--- config.mk ---
export PLATFORM = ihp-sg13g2
export DESIGN_NAME = if_fetch
export DESIGN_NICKNAME = d
export VERILOG_FILES = /design/src/rtl/if_fetch.sv
export SDC_FILE = /design/constraint.sdc
export NUM_CORES = 1
export LEC_CHECK = 0
export BUFFER_PORTS_ARGS = -buffer_cell sg13g2_buf_4
export CAP_MARGIN = 25
export CORE_AREA = 20 20 193 230
export CTS_CLUSTER_DIAMETER = 200
export DETAILED_ROUTE_END_ITERATION = 6
export DIE_AREA = 0 0 213 250
export GPL_ROUTABILITY_DRIVEN = 0
export PLACE_DENSITY_LB_ADDON = 0.15
export SLEW_MARGIN = 20
export SYNTH_ARGS = -nofsm -noshare
export SYNTH_HDL_FRONTEND = slang
export SYNTH_SLANG_ARGS = --single-unit
--- constraint.sdc ---
create_clock -name clk -period 1.5 [get_ports clk]
set_input_delay 0.15 -clock clk [delete_from_list [all_inputs] [get_ports clk]]
set_output_delay 0.15 -clock clk [all_outputs]
set_load 0.01 [all_outputs]
--- src/rtl/if_fetch.sv ---
// if_fetch: instruction-fetch front end with single-outstanding ROM handshake, skid buffer and redirects
module if_fetch #(
  parameter int ADDR_W = 32,
  parameter int DATA_W = 32,
  parameter logic [ADDR_W-1:0] RESET_PC = '0
) (
  input  logic              clk,
  input  logic              rst,
  input  logic              stall_i,
  input  logic              branch_flag_i,
  input  logic [ADDR_W-1:0] branch_target_i,
  input  logic              flush_i,
  input  logic [ADDR_W-1:0] new_pc_i,
  output logic              rom_req,
  output logic [ADDR_W-1:0] rom_addr,
  input  logic              rom_ack,
  input  logic [DATA_W-1:0] rom_data,
  output logic [ADDR_W-1:0] if_pc,
  output logic [DATA_W-1:0] if_inst,
  output logic              if_valid
);
  typedef enum logic [1:0] {IDLE, REQ, BUF, DROP} state_t;
  state_t state, state_n;
  logic [ADDR_W-1:0] pc, pc_n, pend_pc, pend_pc_n, buf_pc, buf_pc_n, if_pc_n;
  logic [DATA_W-1:0] buf_inst, buf_inst_n, if_inst_n;
  logic pend_v, pend_v_n, if_valid_n, ack, bubble;
  assign rom_req = state == REQ || state == DROP;
  assign rom_addr = pc;
  assign ack = rom_req && rom_ack;
  // next-state and next-output logic; flush outranks branch and stall
  always_comb begin
    state_n = state;
    pc_n = pc;
    pend_pc_n = pend_pc;
    pend_v_n = pend_v;
    buf_pc_n = buf_pc;
    buf_inst_n = buf_inst;
    if_pc_n = if_pc;
    if_inst_n = if_inst;
    if_valid_n = if_valid;
    bubble = 1'b0;
    if (flush_i) begin
      bubble = 1'b1;
      pend_v_n = 1'b0;
      buf_pc_n = '0;
      buf_inst_n = '0;
      if (state == REQ && !ack) begin
        pend_pc_n = new_pc_i;
        state_n = DROP;
      end else if (state == DROP && !ack) begin
        pend_pc_n = new_pc_i;
      end else begin
        pc_n = new_pc_i;
        state_n = REQ;
      end
    end else begin
      case (state)
        IDLE: state_n = REQ;
        REQ: begin
          if (ack) begin
            pc_n = branch_flag_i ? branch_target_i : pend_v ? pend_pc : pc + ADDR_W'(4);
            pend_v_n = 1'b0;
            if (stall_i) begin
              buf_pc_n = pc;
              buf_inst_n = rom_data;
              state_n = BUF;
            end else begin
              if_pc_n = pc;
              if_inst_n = rom_data;
              if_valid_n = 1'b1;
            end
          end else begin
            if (branch_flag_i) begin
              pend_pc_n = branch_target_i;
              pend_v_n = 1'b1;
            end
            bubble = !stall_i;
          end
        end
        BUF: begin
          if (branch_flag_i) pc_n = branch_target_i;
          if (!stall_i) begin
            if_pc_n = buf_pc;
            if_inst_n = buf_inst;
            if_valid_n = 1'b1;
            state_n = REQ;
          end
        end
        default: begin
          bubble = !stall_i;
          if (ack) begin
            pc_n = pend_pc;
            pend_v_n = 1'b0;
            state_n = REQ;
          end
        end
      endcase
    end
    if (bubble) begin
      if_pc_n = '0;
      if_inst_n = '0;
      if_valid_n = 1'b0;
    end
  end
  // state register; reset abandons any request and clears the delivery slot
  always_ff @(posedge clk) begin
    if (rst) begin
      state <= IDLE;
      pc <= RESET_PC;
      pend_pc <= '0;
      pend_v <= 1'b0;
      buf_pc <= '0;
      buf_inst <= '0;
      if_pc <= '0;
      if_inst <= '0;
      if_valid <= 1'b0;
    end else begin
      state <= state_n;
      pc <= pc_n;
      pend_pc <= pend_pc_n;
      pend_v <= pend_v_n;
      buf_pc <= buf_pc_n;
      buf_inst <= buf_inst_n;
      if_pc <= if_pc_n;
      if_inst <= if_inst_n;
      if_valid <= if_valid_n;
    end
  end
endmodule

* After elaboration in Yosys (flattened, before gate mapping)
Cells that the tools add are included.
** Storage, ports and cells
- Register bits :: 196
- Bits of input ports :: 102
- Output and inout port bits :: 98
- Word-level logic and storage cells :: 92
** Operators by class
- Add/subtract/negate cells :: 1
- Equal/unequal tests :: 16
- Mux-type cells :: 40
- Bitwise logic cells :: 2
- Reductions and logical operators :: 24
** Operator list (count)
- $mux 32 :: 19
- $pmux 32 s2 :: 2
- $pmux 32 s3 :: 1
- $add 32x3->32 const B :: 1
- $ne 3x3->1 const B :: 5
- $mux 2 :: 7
- $ne 2x2->1 const B :: 7
- $reduce_and 5->1 :: 2
- $reduce_bool 2->1 :: 5
- $reduce_and 3->1 :: 3
- $mux 1 :: 7
- $pmux 1 s2 :: 3
- $pmux 2 s3 :: 1
- $reduce_and 6->1 :: 1
- $reduce_or 2->1 :: 3
- $eq 2x2->1 const B :: 2
- $reduce_and 4->1 :: 1
- $reduce_bool 4->1 :: 1
- $logic_and 1x1->1 :: 3
- $ne 3x1->1 const B :: 1
- $reduce_bool 3->1 :: 1
- $eq 2x1->1 const B :: 1
- $logic_not 1->1 :: 2
- $logic_not 2->1 :: 1
- 2 further kinds :: 3

* Logic depth before layout (Yosys ltp)
- Word-level depth :: 8
- Gate-level depth with buffers :: 10
- Gate-level depth less buffers :: 6

* Least setup slack after synthesis
OpenSTA, ideal clock, no wires.
- Path type :: reg2reg
- From :: register pc[5] (netlist: rom_addr[5])
- To :: register pc[28] (netlist: rom_addr[28])
- Library setup time :: 0.117 ns
- Data arrival time :: 1.278 ns
- Data required time :: 1.383 ns
- Setup slack :: 0.106 ns
- Stages on the path, launching flop included :: 10
- Buffers on the path :: 3
- Clock period less this slack :: 1.394 ns
- Path through :: dfrbpq_1 -> buf_8 -> nand4_1 -> nor4_2 -> buf_8 -> and4_1 -> buf_8 -> nand3b_1 -> a221oi_1 -> a21o_1
** On the way
- Longest elaborated chain between the ends :: 6
** RTL lines
- start, declared :: line 24 : logic [ADDR_W-1:0] pc, pc_n, pend_pc, pend_pc_n, buf_pc, buf_pc_n, if_pc_n;
- start signal, assigned :: line 119 : pc <= pc_n;
- $add 32x3->32 :: line 61 : pc_n = branch_flag_i ? branch_target_i : pend_v ? pend_pc : pc + ADDR_W'(4);
- $mux 32 (2 in a row) :: line 61
- $mux 32 :: line 60 : if (ack) begin
- $pmux 32 s3 :: line 57 : case (state)
- $mux 32 :: line 42 : if (flush_i) begin
No other way between the ends. The select of a mux whose other input is x is not followed.
A chain may end at the register's enable or synchronous reset.

* Worst setup path in the final report
- From :: register pc[4] (netlist: rom_addr[4])
- To :: register pc[26] (netlist: rom_addr[26])
The elaborated chain is that of the path after synthesis.

==> impl_metrics.py <==
metrics = {
    "grt": {
        "grt_pass1_wl_um": 72090,
        "grt_start_max_net_pins": 17,
        "first_global_vias": 10820,
        "overflow": 0,
        "grtUsageTotal_pct": 11.61,
        "antenna_found_initial": 0,
    },
    "placed_design": {
        "hpwl_um": 35690,
        "io_buffers": 199,
    },
    "floorplanning": {
        "num_rows": 54,
        "initial_utilization_pct": 54.82,
        "tap_cells": 0,
        "io_pins": 200,
        "die_x_um": 213,
        "fp.dieH_um": 250,
        "dieArea_um2": 53250,
        "core_um2": 35270,
    },
    "worst_hold_path": {
        "hold_class": "in2reg",
        "hold-path-cell-count": 5,
    },
    "detailed_routing": {
        "vias": 10870,
        "ant_nets": 0,
        "wl_per_cell_um": 24.42,
        "drcViolationCount": 0,
        "first_iter_violations": 652,
        "drt-total-wl_um": 46410,
        "vias_per_cell": 5.716,
        "first_pass_iters": 4,
    },
    "outcome": {
        "violations": "max-fanout violations",
        "status": "finished with violations",
    },
    "logic_synthesis": {
        "ys_ff_latch": 196,
        "yosysTopAreaCell": "dfrbpq_1",
        "syn_area_per_cell_um2": 14.67,
        "synth_warnings": 1,
        "synth_area_leaders": "dfrbpq_1 50%, a21oi_1 13%, nand2_1 11%",
        "syn_area_um2": 19340,
        "synth.top_cell.area_share_pct": 49.66,
        "ys_seq_area_share_pct": 49.66,
        "syn_inst": 1318,
        "synth.distinct_cells": 36,
        "synth_ff_type": "dfrbpq_1",
    },
    "timing": {
        "drv_fanout": 1,
        "rsz0062_at_grt": "true",
        "fin_crit_sh_pct": 96.17,
        "worst_slew_pin_slew_ns": 0.4352,
        "min_period_ns": 1.443,
        "whs_ns": 0.03586,
        "drv_slew": 0,
        "slew_headroom_pct": 82.64,
        "timing_hold_violations_final": 0,
        "finClkSkew_ns": 0.01055,
        "setup_viol_count_final": 0,
        "fmax_mhz": 693.2,
    },
    "final_layout": {
        "final_common_cell": "nand2_1",
        "post-route-util_pct": 75.39,
        "final_cell_mix": "304 x nand2_1, 285 x a21oi_1, 216 x buf_4",
        "nets": 2001,
        "fillers": 1576,
        "antenna_cells": 0,
        "drive_above_1_share_pct": 17.52,
        "regArea_um2": 9605,
        "syn2layout_area_growth_pct": 37.52,
        "multi_input_comb_area_um2": 8402,
    },
    "worst_setup_path": {
        "path_class": "reg2reg",
        "cp.required_ns": 1.73,
        "r2r_cells": 9,
        "r2r-end": "rom_addr[26]$_SDFFE_PP0P_",
        "critPathCapture": "rom_addr[26]$_SDFFE_PP0P_",
        "crit_fanout": 3,
        "startpoint": "rom_addr[4]$_SDFFE_PP0P_",
        "end_kind": "flip-flop",
        "start_kind": "flip-flop",
        "rr_startpoint": "rom_addr[4]$_SDFFE_PP0P_",
        "crit_arrival_ns": 1.68,
        "regToRegSetupSlack_ns": 0.06,
    },
    "clock_tree": {
        "cts.sinks": 196,
        "cts_tree": "built",
        "clk_latency_ns": 0.38,
        "cts_htree_levels": 5,
        "cts_buffer_depth": 3,
        "clkSlewWorstSetupHoldPaths_ns": 0.03,
        "cts_buffers": 49,
        "cts_root_buf": "buf_8",
    },
    "power_and_ir_drop": {
        "peakVddDrop_uv": 16170,
        "pwr_density_cell_nw_per_um2": 502.4,
        "seq_power_share_pct": 54.7,
        "power_frac_clock_pct": 36.0,
        "power_frac_comb_pct": 9.3,
        "sw_frac_of_total_pct": 17.86,
        "leakage_nw": 727.5,
        "p_switching_mw": 2.386,
        "p_int_mw": 10.97,
    },
    "flow_run": {
        "max_cap_viol_count": 0,
    },
}
## cells by family (layout without fill, tap and decap cells)
kind of cell | count (synthesis) | count (layout) | synth area share (%)
AO/OA/AOI/OAI | 386 | 386 | 19.51
AND/OR/NAND/NOR | 575 | 575 | 23.42
buffers and inverters | 155 | 543 | 7.000
flip-flops | 196 | 196 | 49.66
XOR/XNOR | 5 | 5 | 0.3753
other | 1 | 196 | 0.03753
## per-layer routing
| metal | wire (µm) | global-route usage (%) | share of wire (%) |
|---|---|---|---|
| Metal4 | 2486 | 0.3180 | 5.4 |
| Metal2 | 23960 | 29.85 | 52 |
| Metal3 | 19960 | 17.68 | 43 |
| Metal5 | 1 | 0 | 0.0022 |
## per-stage QoR
step           power [mW]  setup slack, ns  setup TNS [ns]  cell area [µm²]  cells
6_report            13.36          0.05744               0            26590   1901
5_1_grt             13.73         -0.04686         -0.1061            26590   1901
4_1_cts             13.35         0.008418               0            26270   1874
3_5_place_dp        8.503         -0.03795        -0.05168            24180   1787
3_3_place_gp        8.482       -0.0003180      -0.0003180            24160   1785
2_1_floorplan       7.974           0.1057               0            20750   1513
## sequential cells by signal (all words and copies together), names as in the netlist
signal	count
buf_inst	32
buf_pc	32
if_inst	32
if_pc	32
if_valid	1
pend_pc	32
pend_v	1
rom_addr	32
state	2
## critical path, stage by stage (launching register included)
cell	delay [ns]
dfrbpq_1	0.19
nand4_1	0.12
buf_2	0.11
nor4_2	0.13
buf_2	0.14
nand3_1	0.14
buf_2	0.12
or2_1	0.12
a21o_1	0.12
a221oi_1	0.12
## power by group through the flow
stage | clock network, mW | logic, mW | registers, mW
after floorplan | 0 | 0.596 | 7.38
after global placement | 0 | 1.11 | 7.37
after detailed placement | 0 | 1.13 | 7.37
after CTS | 4.84 | 1.19 | 7.31
after global routing | 5.06 | 1.36 | 7.32
final | 4.81 | 1.24 | 7.31
## cell type report
class	instances	area share, %
clock buffers	49	5.656
repair buffers	466	20.70
tie cells	196	5.349
flip-flops and latches	196	36.12
clock inverters	4	0.08188
multi-input cells	966	31.60
inverters	24	0.4913
## repair_timing
action / 4_1_cts / 5_1_grt
hold buffers: 34 / 1
gates resized for setup: 4 / 27
endpoints found under the hold margin: 39 / 1
setup endpoints to repair: 5 / 65
pin swaps: 1 / 18
setup buffers: 0 / 26
## synthesized netlist by cell type, types with 6 or more instances
cell type,number
nand2_1,304
a21oi_1,285
dfrbpq_1,196
nor2_1,148
buf_1,84
o21ai_1,40
a221oi_1,37
buf_2,26
inv_1,24
and2_1,22
nand2b_1,17
nand3_1,16
nor3_1,13
a21o_1,12
buf_4,12
a22oi_1,11
nand4_1,11
nor2b_1,10
buf_8,8
nor4_1,6
## worst min path at each step
stage	from	end	slack (ns)
finish	branch_target_i[0]	pend_pc[0]$_SDFFE_PP0P_	0.04
detailed placement	buf_inst[20]$_SDFFE_PP0P_	buf_inst[20]$_SDFFE_PP0P_	0.29
CTS	branch_target_i[2]	rom_addr[2]$_SDFFE_PP0P_	0.007
floorplan	rom_data[0]	buf_inst[0]$_SDFFE_PP0P_	0.26
global route	branch_target_i[24]	pend_pc[24]$_SDFFE_PP0P_	0.01
global placement	if_valid$_SDFFE_PP0P_	if_valid$_SDFFE_PP0P_	0.28
Note: power is estimated with default switching activity, not from simulation.
